<file path="config.mk">
export PLATFORM = ihp-sg13g2
export DESIGN_NAME = ysyx_24100027_alu_arb
export DESIGN_NICKNAME = d
export VERILOG_FILES = /design/src/rtl/ysyx_24100027_alu_arb.sv
export SDC_FILE = /design/constraint.sdc
export NUM_CORES = 1
export LEC_CHECK = 0
export BUFFER_PORTS_ARGS = -buffer_cell sg13g2_buf_2
export CAP_MARGIN = 30
export CELL_PAD_IN_SITES_DETAIL_PLACEMENT = 1
export CELL_PAD_IN_SITES_GLOBAL_PLACEMENT = 1
export CORE_MARGIN = 25
export CORE_UTILIZATION = 39
export DETAILED_ROUTE_END_ITERATION = 8
export PLACE_DENSITY_LB_ADDON = 0.25
export SYNTH_ARGS = -nofsm -noshare
export SYNTH_HDL_FRONTEND = slang
export SYNTH_SLANG_ARGS = --single-unit
</file>
<file path="constraint.sdc">
create_clock -name clk -period 2 [get_ports clk]
set_clock_uncertainty 0.15 [all_clocks]
set_input_delay 0.4 -clock clk [delete_from_list [all_inputs] [get_ports clk]]
set_output_delay 0.4 -clock clk [all_outputs]
set_load 0.05 [all_outputs]
</file>
<file path="src/rtl/ysyx_24100027_alu_arb.sv">
// Round-robin arbiter sharing one external combinational ALU between two
// requesters: accept, one EXEC cycle, then hold the response until consumed.
module ysyx_24100027_alu_arb #(
    parameter int DW  = 32,
    parameter int OPW = 3
) (
    input  logic           clk,
    input  logic           rst_n,
    input  logic           r0_req_valid,
    output logic           r0_req_ready,
    input  logic [DW-1:0]  r0_a,
    input  logic [DW-1:0]  r0_b,
    input  logic [OPW-1:0] r0_op,
    output logic           r0_resp_valid,
    input  logic           r0_resp_ready,
    input  logic           r1_req_valid,
    output logic           r1_req_ready,
    input  logic [DW-1:0]  r1_a,
    input  logic [DW-1:0]  r1_b,
    input  logic [OPW-1:0] r1_op,
    output logic           r1_resp_valid,
    input  logic           r1_resp_ready,
    output logic [DW-1:0]  resp_result,
    output logic [3:0]     resp_flags,
    output logic           resp_err,
    output logic [DW-1:0]  alu_a,
    output logic [DW-1:0]  alu_b,
    output logic [OPW-1:0] alu_ctrl,
    input  logic [DW-1:0]  alu_result,
    input  logic [3:0]     alu_flags,
    output logic           busy
);

    typedef enum logic [1:0] {
        IDLE = 2'd0,
        EXEC = 2'd1,
        RESP = 2'd2
    } state_e;

    state_e         state_q, state_d;
    logic           last_grant_q, last_grant_d;
    logic           owner_q, owner_d;
    logic           op_inv_q, op_inv_d;
    logic [DW-1:0]  alu_a_q, alu_a_d;
    logic [DW-1:0]  alu_b_q, alu_b_d;
    logic [OPW-1:0] alu_ctrl_q, alu_ctrl_d;
    logic [DW-1:0]  resp_result_q, resp_result_d;
    logic [3:0]     resp_flags_q, resp_flags_d;
    logic           resp_err_q, resp_err_d;
    logic           r0_resp_valid_q, r0_resp_valid_d;
    logic           r1_resp_valid_q, r1_resp_valid_d;

    logic           gnt_vld;
    logic           gnt_id;
    logic           accept;
    logic           resp_hs;
    logic [DW-1:0]  sel_a;
    logic [DW-1:0]  sel_b;
    logic [OPW-1:0] sel_op;

    // On a tie the requester that did not win last time gets the grant.
    always_comb begin
        gnt_vld = r0_req_valid | r1_req_valid;
        if (r0_req_valid && r1_req_valid) begin
            gnt_id = ~last_grant_q;
        end else begin
            gnt_id = r1_req_valid;
        end
    end

    assign accept       = (state_q == IDLE) && gnt_vld;
    assign r0_req_ready = accept && !gnt_id;
    assign r1_req_ready = accept && gnt_id;

    assign sel_a  = gnt_id ? r1_a  : r0_a;
    assign sel_b  = gnt_id ? r1_b  : r0_b;
    assign sel_op = gnt_id ? r1_op : r0_op;

    assign resp_hs = owner_q ? (r1_resp_valid_q && r1_resp_ready)
                             : (r0_resp_valid_q && r0_resp_ready);

    always_comb begin
        state_d         = state_q;
        last_grant_d    = last_grant_q;
        owner_d         = owner_q;
        op_inv_d        = op_inv_q;
        alu_a_d         = alu_a_q;
        alu_b_d         = alu_b_q;
        alu_ctrl_d      = alu_ctrl_q;
        resp_result_d   = resp_result_q;
        resp_flags_d    = resp_flags_q;
        resp_err_d      = resp_err_q;
        r0_resp_valid_d = r0_resp_valid_q;
        r1_resp_valid_d = r1_resp_valid_q;
        unique case (state_q)
            IDLE: begin
                if (accept) begin
                    alu_a_d      = sel_a;
                    alu_b_d      = sel_b;
                    op_inv_d     = sel_op[OPW-1];
                    // Invalid codes never reach the ALU.
                    alu_ctrl_d   = sel_op[OPW-1] ? '0 : sel_op;
                    owner_d      = gnt_id;
                    last_grant_d = gnt_id;
                    state_d      = EXEC;
                end
            end
            EXEC: begin
                if (op_inv_q) begin
                    resp_result_d = '0;
                    resp_flags_d  = '0;
                    resp_err_d    = 1'b1;
                end else begin
                    resp_result_d = alu_result;
                    resp_flags_d  = alu_flags;
                    resp_err_d    = 1'b0;
                end
                r0_resp_valid_d = !owner_q;
                r1_resp_valid_d = owner_q;
                state_d         = RESP;
            end
            RESP: begin
                if (resp_hs) begin
                    r0_resp_valid_d = 1'b0;
                    r1_resp_valid_d = 1'b0;
                    state_d         = IDLE;
                end
            end
            default: begin
                r0_resp_valid_d = 1'b0;
                r1_resp_valid_d = 1'b0;
                state_d         = IDLE;
            end
        endcase
    end

    always_ff @(posedge clk) begin
        if (!rst_n) begin
            state_q         <= IDLE;
            last_grant_q    <= 1'b1;
            owner_q         <= 1'b0;
            op_inv_q        <= 1'b0;
            alu_a_q         <= '0;
            alu_b_q         <= '0;
            alu_ctrl_q      <= '0;
            resp_result_q   <= '0;
            resp_flags_q    <= '0;
            resp_err_q      <= 1'b0;
            r0_resp_valid_q <= 1'b0;
            r1_resp_valid_q <= 1'b0;
        end else begin
            state_q         <= state_d;
            last_grant_q    <= last_grant_d;
            owner_q         <= owner_d;
            op_inv_q        <= op_inv_d;
            alu_a_q         <= alu_a_d;
            alu_b_q         <= alu_b_d;
            alu_ctrl_q      <= alu_ctrl_d;
            resp_result_q   <= resp_result_d;
            resp_flags_q    <= resp_flags_d;
            resp_err_q      <= resp_err_d;
            r0_resp_valid_q <= r0_resp_valid_d;
            r1_resp_valid_q <= r1_resp_valid_d;
        end
    end

    assign alu_a         = alu_a_q;
    assign alu_b         = alu_b_q;
    assign alu_ctrl      = alu_ctrl_q;
    assign resp_result   = resp_result_q;
    assign resp_flags    = resp_flags_q;
    assign resp_err      = resp_err_q;
    assign r0_resp_valid = r0_resp_valid_q;
    assign r1_resp_valid = r1_resp_valid_q;
    assign busy          = (state_q != IDLE);

endmodule

</file>
=== Word-level counts from Yosys, hierarchy flattened ===
Cells that the tools add are included.

* Bits in registers: 111
* Input bits: 176
* Output and inout port bits: 109

* Equality and inequality tests: 4
* Mux-type cells: 15
* Bitwise logic cells: 3
* Reductions and logical operators: 13

{| class="wikitable"
|+ Operator list
! operator !! number
|-
| $mux W32 || 3
|-
| $logic_and A1 B1 Y1 || 6
|-
| $mux W2 || 3
|-
| $pmux W1 S3 || 2
|-
| $pmux W2 S3 || 1
|-
| $reduce_and A2 Y1 || 3
|-
| $mux W1 || 4
|-
| $mux W4 || 1
|-
| $ne A2 B2 Y1 const B || 2
|-
| $mux W3 || 1
|-
| $eq A2 B1 Y1 const B || 1
|-
| $eq A2 B2 Y1 const B || 1
|-
| $logic_not A1 Y1 || 2
|-
| $logic_not A2 Y1 || 1
|-
| $not A1 Y1 || 2
|-
| $reduce_bool A2 Y1 || 1
|-
| $or A1 B1 Y1 || 1
|}

=== Logic depth before layout (Yosys ltp) ===
Gate-level depths: netlist of the first run.

* Word-level depth: 4
* Depth in mapped cells: 8

=== Worst setup path before layout of the first run ===
OpenSTA, ideal clock, no wires.

* Path type: input to output
* Start: input r0_req_valid
* End: output r1_req_ready
* Arrival time: 0.901 ns
* Slack: 0.549 ns
* Cell stages on the path: 6
* Buffers on the path: 3
* Path through: nand2_1 > and2_1 > buf_8 > and2_1 > buf_8 > buf_8

* Cells in the longest elaborated chain, start to end: 3
* Elaborated cells between the ends (all ways): 5
* Those cells by class: mux: 1; bitwise: 1; reduce/logical: 3

{| class="wikitable"
|+ RTL lines
! item !! line !! RTL
|-
| start: declaration || 9 || <nowiki>input logic r0_req_valid,</nowiki>
|-
| $or A1 B1 Y1 / $logic_and A1 B1 Y1 (equally long branches) || 63, 64 ||
|-
| $logic_and A1 B1 Y1 / $mux W1 (equally long branches) || 71, 64 ||
|-
| $logic_and A1 B1 Y1 * || 73 || <nowiki>assign r1_req_ready = accept && gnt_id;</nowiki>
|-
| end: declaration || 17 || <nowiki>output logic r1_req_ready,</nowiki>
|}

Every way passes the cells marked *; elsewhere a longest branch is shown, timed or not.

=== Final worst setup path of the first run ===
* Start: register state_q[1]
* End: output r0_req_ready

* Cells in the longest elaborated chain, start to end: 3

{| class="wikitable"
|+ RTL lines
! item !! line !! RTL
|-
| start: declaration || 40 || <nowiki>state_e state_q, state_d;</nowiki>
|-
| start signal: assignment || 152 || <nowiki>state_q <= state_d;</nowiki>
|-
| $logic_not A2 Y1 || 71 || <nowiki>assign accept = (state_q == IDLE) && gnt_vld;</nowiki>
|-
| $logic_and A1 B1 Y1 || 71 ||
|-
| $logic_and A1 B1 Y1 || 72 || <nowiki>assign r0_req_ready = accept && !gnt_id;</nowiki>
|-
| end: declaration || 10 || <nowiki>output logic r0_req_ready,</nowiki>
|}

Every way passes these cells.

==> impl_metrics.ini, run 1 <==
[status]
outcome = finished with violations
violations = fanout limit

[sta]
finalMaxSlewViolations = 0
setup_viol = 0
drv_fanout = 1
timing.setup.tns_ns = 0
slew_headroom = 0.894
hold_ws_ns = 0.123
rsz0062_at_grt = no
fmax_mhz = 589
tightest_slew_ns = 0.266
finalCriticalPeriod_ns = 1.70
timing.final.ws_setup_ns = 0.302
finalHoldViolCount = 0
post-route-period-util = 0.849

[yosys]
syn_area_per_cell_um2 = 17.0
yosysWarnings = 1
ys_top_cells_by_area = dfrbpq_1, a21oi_1, nand2_1
ys_seq_area_frac = 0.564
synth_top_area_share = 0.564
yosysUniqueCellTypes = 22
synth-main-ff-cell = dfrbpq_1
synthesis.area_mm2 = 0.00955
synth_most_common_cell = dfrbpq_1
ys_top_cells_by_count = dfrbpq_1, a21oi_1, nand2_1
synth_largest_area_cell = dfrbpq_1
synth_cells = 561
synth-seq-cells = 110

[setup_path]
crit_path_max_fanout = 7
required_ns = 1.45
reg2reg_to = alu_b[6]
start_kind = register
path_cells = nor2_2 > nand3_1 > inv_4 > buf_2
cp-end-kind = primary output
crit_buf_inv = 2
r2r_start = state_q[1]
startpoint = state_q[1]
cp_top_family = simple AND/OR/NAND/NOR gates
slowest_delay_ns = 0.23
crit_arrival_ns = 1.15
reg2reg_slack_ns = 0.48
path_depth = 4
crit_slowest_cell = nand3_1
endpoint = r0_req_ready
rr_worst_depth = 7
critPathKind = reg -> out

[clock_network]
clock_latency_ns = 0.30
postCtsSetupBuffers = 0
root_buffer = buf_8
cts_tree = done
cts_made_buffers = 17
h-tree-depth = 4
clock_path_buffers = 2
path_clk_slew_ns = 0.03
cts_resized = 0
clock_sinks = 110
holdBufCountCts = 0

[die]
die_x_um = 206
die_h_um = 206
io_pins = 285
core_mm2 = 0.0242
fp-row-count = 41
dieArea_mm2 = 0.0426
start_util = 0.395
n_tap_cell = 0

[placement]
placedInstanceArea_mm2 = 0.0128
port_buffers = 283
dpl.hpwl_um = 25400
dp_slack_ns = 0.304
routabilityCongestion = 0.597

[routing]
drt_iter0_markers = 230
vias = 5147
avgViaCountPerCell = 5.17
route.detailed.wl_per_inst_um = 29.6
routed_wl_um = 29500
firstDrtPassIters = 4
drc_errors = 0
drtAntennaViolNets = 0

[global_routing]
grt_pass1_vias = 5730
grt_use_total = 0.0909
grt.overflow.total = 0
antenna_found_initial = 0
grt_max_degree = 17
grt_pass1_wl_um = 42700

[pwr]
p_int_mw = 4.78
switching_share = 0.227
p_leak_nw = 635
p_clk_frac = 0.295
pwr-share-comb = 0.173
p_per_area_mw_per_mm2 = 454
power_frac_seq = 0.533
vdd_drop_max_mv = 10.3
p_sw_mw = 1.40

[final_layout]
nets = 1171
drive_above_1_share = 0.311
diodes = 0
post-route-util = 0.563
area_growth_syn_to_layout_pct = 42.5
final_cell_area_mm2 = 0.0136
fillCellCount = 1726

[min_path]
hold_class = in -> reg

[job]
cap_violations = 0
cell type report:
cell class	instances	area, µm²	area share
clock inverters	2	10.9	0.000800
multi-input cells	359	3330	0.244
repair buffers	354	3090	0.227
inverters	42	236	0.0173
clock buffers	17	749	0.0551
flip-flops and latches	110	5390	0.396
tie cells	111	806	0.0592
through the flow:
step                      std cells  total power [mW]
after floorplan                 670              4.01
after global placement          976              4.35
after detailed placement        976              4.39
after CTS                       995              6.22
after global routing            995              6.40
final                           995              6.18
worst min-delay path by stage:
stage                       startpoint      endpoint  cells past startpoint
after floorplan           last_grant_q  last_grant_q                      2
after global placement       alu_a[12]     alu_a[12]                      2
after detailed placement     alu_a[16]     alu_a[16]                      2
after CTS                     r1_b[19]     alu_b[19]                      3
after global routing           r1_b[7]      alu_b[7]                      3
final                         r1_a[26]     alu_a[26]                      3
cell families after synthesis:
logic type,count (synthesis),share of synthesized area
multiplexers,24,0.0456
AO/OA/AOI/OAI,154,0.155
flip-flops,110,0.564
AND/OR/NAND/NOR,181,0.147
other,2,0.00152
buffers and inverters,90,0.0859
metal layers:
layer | wire length [µm] | share of wire | GRT usage | vias to the layer above
Metal2 | 16600 | 0.56 | 0.235 | 2335
Metal5 | 17 | 0.00058 | 0 | -
Metal4 | 411 | 0.014 | 0.00188 | 4
Metal3 | 12500 | 0.42 | 0.138 | 71
Metal1 | - | - | - | 2737
sequential cells by signal, summed over array words and instances, names as in the netlist:
name and cells:
alu_a 32, alu_b 32, alu_ctrl 2, last_grant_q 1
op_inv_q 1, owner_q 1, r0_resp_valid 1, r1_resp_valid 1
resp_err 1, resp_flags 4, resp_result 32, state_q 2
worst register-to-register path, delay by kind of cell, from the launching register on:
family | cells | stage delay [ns]
AOI/OAI and AO/OA | 2 | 0.22
DFF | 1 | 0.20
buffers and inverters | 3 | 0.46
and+or+nand+nor | 2 | 0.36
cells in the final DEF (no fill, tap or decap), drive strengths merged:
cell type | Yosys | layout
tielo | 1 | 1
o21ai | 4 | 4
nor2 | 46 | 46
inv | 42 | 44
buf | 48 | 371
dfrbpq | 110 | 110
a21oi | 103 | 103
nand2 | 88 | 88
nor3 | 36 | 36
nand3 | 2 | 2
nand4 | 1 | 1
mux2 | 24 | 24
a22oi | 47 | 47
and2 | 4 | 4
tiehi | 1 | 110
nand2b | 4 | 4
power groups by stage:
stage                     Sequential (mW)  Clock [mW]  Combinational [mW]
final                                3.29        1.82                1.07
after detailed placement             3.32           0                1.07
after global routing                 3.31        1.93                1.16
after global placement               3.31           0                1.04
after floorplan                      3.58           0               0.430
after CTS                            3.29        1.86                1.07
No activity file was read; power rests on OpenSTA's default activity.
==> run 2, diff against run 1 <==
Settings changed: CORE_UTILIZATION 39 to 36.
Clock period 2 ns to 1.6 ns, I/O delays scaled along.
==> run 2 against run 1 <==
The flow still finishes with violations (fanout limit). Register-to-register slack got worse by 0.16 ns. Sequential share of layout area is 0.50 points lower. Cell area up 1.3%. Sequential cell count unchanged. Hold slack got worse by 0.084 ns. Routed wire length is 1.9% lower. Core utilization shrank 2.8 points. Clock power is 25% higher. Non-clock buffer count up 7. Via count down 2.5%. Critical path depth rose by 1. Combinational power grew 28%. Largest cell class unchanged.
==> impl_metrics.ini, run 2 (synthesized netlist as in run 1, its figures left out) <==
[die]
n_tap_cell = 0
fp-row-count = 42
die_x_um = 213
core_mm2 = 0.0258
start_util = 0.371
io_pins = 285
die_h_um = 213
dieArea_mm2 = 0.0453

[setup_path]
crit_path_max_fanout = 7
critPathKind = reg -> out
reg2reg_slack_ns = 0.32
r2r_start = state_q[1]
startpoint = state_q[1]
rr_worst_depth = 6
start_kind = register
cp-end-kind = primary output
crit_arrival_ns = 1.03
reg2reg_to = resp_result[18]
endpoint = r0_req_ready
required_ns = 1.13

[sta]
setup_viol = 0
finalCriticalPeriod_ns = 1.50
fmax_mhz = 666
post-route-period-util = 0.939
drv_fanout = 1
finalHoldViolCount = 0
finalMaxSlewViolations = 0
slew_headroom = 0.921
hold_ws_ns = 0.0389
timing.final.ws_setup_ns = 0.0978
tightest_slew_ns = 0.199

[clock_network]
root_buffer = buf_8
cts_made_buffers = 17
clock_latency_ns = 0.30
clock_path_buffers = 2
h-tree-depth = 4
holdBufCountCts = 0
clock_sinks = 110
path_clk_slew_ns = 0.03
cts_tree = done

[final_layout]
drive_above_1_share = 0.323
layout_common_cells = buf_2, dfrbpq_1, tiehi, a21oi_1, nand2_1
nets = 1178
area_growth_syn_to_layout_pct = 44.3
final_common_cell = buf_2
diodes = 0
fin_cells = 1002
fillCellCount = 1837

[status]
violations = fanout limit
outcome = finished with violations

[routing]
route.detailed.wl_per_inst_um = 28.8
avgViaCountPerCell = 5.01
wl_metal3_um = 12700
route.metal4.wl_um = 518
metal2_length_um = 15700
drt_iter0_markers = 210
drc_errors = 0
vias = 5016
firstDrtPassIters = 4
drtAntennaViolNets = 0
routed.top_layer = Metal4
routed_wl_um = 28900

[pwr]
p_leak_nw = 733
p_per_area_mw_per_mm2 = 562
vdd_drop_max_mv = 6.26

[global_routing]
grt_use_total = 0.0838
grt_max_degree = 17
grt_pass1_wl_um = 41400
grt_pass1_vias = 5541
antenna_found_initial = 0
grt.overflow.total = 0

[placement]
dpl.hpwl_um = 24700
port_buffers = 283
dp_slack_ns = 0.145
dp_cells = 982
routabilityCongestion = 0.590

[min_path]
hold_class = in -> reg

[job]
cap_violations = 0
run 2: cell types whose count changed in the layout (fill, tap and decap cells not counted):
cell,previous run,this run
buf_1,66,59
buf_2,288,293
buf_8,1,6
buf_4,0,4
and2_1,4,3
and2_2,0,1
run 2: final cells by class:
type / count / area, µm² / area share
clock buffer: 17 / 749 / 0.0544
sequential: 110 / 5390 / 0.391
multi-input combinational: 359 / 3330 / 0.241
inverter: 42 / 236 / 0.0171
clock inverter: 2 / 10.9 / 0.000790
timing repair buffer: 361 / 3260 / 0.237
tie: 111 / 806 / 0.0585
run 2: worst max-delay path, stage by stage, from the launching register on:
cell      delay, ns
dfrbpq_1       0.20
nor2_2         0.12
nand3_1        0.11
buf_4          0.10
inv_4          0.04
buf_2          0.15
run 2: metrics by stage:
step           power, mW  TNS (ns)   util  cell area (µm²)
2_1_floorplan       5.01         0      -            10300
4_1_cts             7.82         0  0.534            13800
5_1_grt             8.03  -0.00553  0.535            13800
3_3_place_gp        5.50         0  0.505            13000
3_5_place_dp        5.52         0  0.505            13000
6_report            7.75         0  0.535            13800
run 2: worst min-delay path by stage:
stage	start	to	slack (ns)	cells after the start
after floorplan	last_grant_q	last_grant_q	0.16	2
after global placement	alu_a[17]	alu_a[17]	0.13	2
after detailed placement	alu_a[3]	alu_a[3]	0.14	2
after CTS	r1_b[28]	alu_b[28]	0.01	3
after global routing	r1_b[15]	alu_b[15]	0.02	3
final	r1_b[28]	alu_b[28]	0.04	3
run 2: metal layers:
layer   vias up  track usage
Metal3       38        0.135
Metal5        -            0
Metal1     2760            -
Metal4        0            0
Metal2     2218        0.208
run 2: what timing repair did:
action / 4_1_cts / 5_1_grt
setup endpoints to repair: 1 / 2
pin swaps: 1 / 1
gates resized for setup: 0 / 1
setup buffers: 0 / 1
run 2: power breakdown:
part,internal (mW),switching [mW]
Combinational,0.484,0.884
Clock,1.50,0.775
Sequential,4.02,0.0806
==> run 3, diff against run 2 <==
Settings changed: ABC_AREA set to 1, CORE_UTILIZATION 36 to 38.
==> run 3 against run 2 <==
The run still ends with fanout limit unresolved. Power grew 1.5%. Worst setup slack gained 0.018 ns. Critical path depth grew 1. Synthesized area grew 14%. Global-route usage shrank 0.11 points.
==> impl_metrics.ini, run 3 <==
[global_routing]
grt_pass1_wl_um = 43900
grtUsagemetal3 = 0.131
antenna_found_initial = 0
grt_max_degree = 17
grt_pass1_vias = 6018
grt.overflow.total = 0
metal2_usage = 0.206
top_usage_layer = Metal2
grt_use_total = 0.0827
metal4_usage = 0.00247

[setup_path]
reg2reg_to = alu_a[7]
reg2reg_slack_ns = 0.13
r2r_start = state_q[1]
start_kind = register
cp-end-kind = primary output
crit_path_max_fanout = 4
required_ns = 1.13
startpoint = state_q[1]
critPathKind = reg -> out
rr_worst_depth = 8
crit_arrival_ns = 1.01

[min_path]
hold_class = in -> reg
whs_endpoint = last_grant_q
hold_depth = 2
min_from = rst_n

[final_layout]
layout_common_cells = buf_2, nand2_1, dfrbpq_1, tiehi, inv_1
drive_above_1_share = 0.367
fillCellCount = 2096
final_cell_area_mm2 = 0.0146
regArea_mm2 = 0.00539
final_common_cell = buf_2
nets = 1293
diodes = 0
fin_cells = 1117
multi_input_area_mm2 = 0.00393
area_growth_syn_to_layout_pct = 33.8

[clock_network]
holdBufCountCts = 0
path_clk_slew_ns = 0.03
cts_made_buffers = 17
root_buffer = buf_8
clock_latency_ns = 0.30
clock_path_buffers = 2
clock_sinks = 110
cts_tree = done
h-tree-depth = 4

[placement]
placedInstanceArea_mm2 = 0.0138
routabilityCongestion = 0.597
dp_cells = 1097
dpl.hpwl_um = 26000
port_buffers = 283

[routing]
drtAntennaViolNets = 0
drt_iter0_markers = 174
avgViaCountPerCell = 4.89
vias = 5463
firstDrtPassIters = 4
route.detailed.wl_per_inst_um = 27.1
routed_wl_um = 30300
drc_errors = 0

[yosys]
ys_top_cells_by_area = dfrbpq_1, nand2_1, o21ai_1
synth-main-ff-cell = dfrbpq_1
yosysWarnings = 1
syn_area_per_cell_um2 = 16.1
synth_cells = 675
synth_mux_area_frac = 0
synthesis.area_mm2 = 0.0109
synth_compound_area_frac = 0.165
synth-seq-cells = 110
synth_top_area_share = 0.495
yosysUniqueCellTypes = 23
ys_seq_area_frac = 0.495
synth_most_common_cell = nand2_1
ys_top_cells_by_count = nand2_1, dfrbpq_1, inv_1
synth_largest_area_cell = dfrbpq_1
synth_xor_area_frac = 0
synth_comb_area_leader = simple AND/OR/NAND/NOR gates
yosys.area_share.simple = 0.196

[sta]
finalCriticalPeriod_ns = 1.48
finalHoldViolCount = 0
setup_viol = 0
timing.setup.tns_ns = 0
fmax_mhz = 674
finalMaxSlewViolations = 0
post-route-period-util = 0.928
tightest_slew_ns = 0.210
rsz0062_at_grt = no
drv_fanout = 1
slew_headroom = 0.916

[die]
core_mm2 = 0.0280
n_tap_cell = 0
die_x_um = 219
start_util = 0.389
dieArea_mm2 = 0.0481
die_h_um = 219
io_pins = 285
fp-row-count = 44

[pwr]
p_per_area_mw_per_mm2 = 540
total_power_mw = 7.86
vdd_drop_max_mv = 9.08
p_leak_nw = 803

[job]
cap_violations = 0

[status]
outcome = finished with violations
violations = fanout limit
[run 3: changes by cell type in the layout (fill, tap and decap cells not counted), sizes merged, moves of 24 or more]
cell   delta
nand2   +121
o21ai    +60
nor3     -35
inv      +33
a21oi    -30
mux2     -24
[run 3: layer usage]
| layer | routed length [µm] | part of all wire |
|---|---|---|
| Metal5 | 0 | 0 |
| Metal4 | 458 | 0.015 |
| Metal3 | 13100 | 0.43 |
| Metal2 | 16700 | 0.55 |
[run 3: area by class of cell]
type | count | share of cell area
multi-input cells | 437 | 0.270
inverters | 75 | 0.0294
flip-flops and latches | 110 | 0.370
repair buffers | 365 | 0.224
clock inverters | 2 | 0.000747
tie cells | 111 | 0.0553
clock buffers | 17 | 0.0514
[run 3: worst max-delay path, stage by stage (launching register included)]
cell and delay (ns):
dfrbpq_1 0.20, inv_4 0.03, nand2_2 0.11, a21oi_2 0.10
nand2_1 0.08, inv_1 0.06, buf_4 0.13
[run 3: timing repair]
| item | CTS | global route |
|---|---|---|
| resized for setup | 0 | 3 |
| endpoints found under the setup margin | 1 | 14 |
| setup buffers | 1 | 0 |
| gates cloned | 0 | 0 |
[run 3: cells by family (layout without fill, tap and decap cells)]
kind of cell	count (synthesis)	in the layout
simple gates	264	264
compound gates	173	173
buf+inv	126	459
flops	110	110
other cells	2	111
[run 3: metrics by stage]
step | utilization | worst slack (ns) | hold slack [ns]
3_5_place_dp | 0.492 | -0.00403 | 0.145
3_3_place_gp | 0.492 | 0.115 | 0.141
6_report | 0.520 | 0.116 | 0.0265
5_1_grt | 0.520 | 0.00788 | 0.00428
2_1_floorplan | - | 0.144 | 0.143
4_1_cts | 0.520 | 0.0528 | 0.0112
[run 3: worst max-delay path by stage]
stage | to | depth (start not counted)
3_5_place_dp | alu_a[8] | 10
3_3_place_gp | alu_a[15] | 7
2_1_floorplan | r0_req_ready | 8
6_report | r0_req_ready | 6
4_1_cts | r0_req_ready | 6
5_1_grt | alu_a[7] | 8
[run 3: power by group]
| group | switching (mW) | internal, mW | total [mW] |
|---|---|---|---|
| clock | 0.788 | 1.50 | 2.29 |
| sequential | 0.0767 | 4.02 | 4.10 |
| combinational | 0.988 | 0.486 | 1.47 |
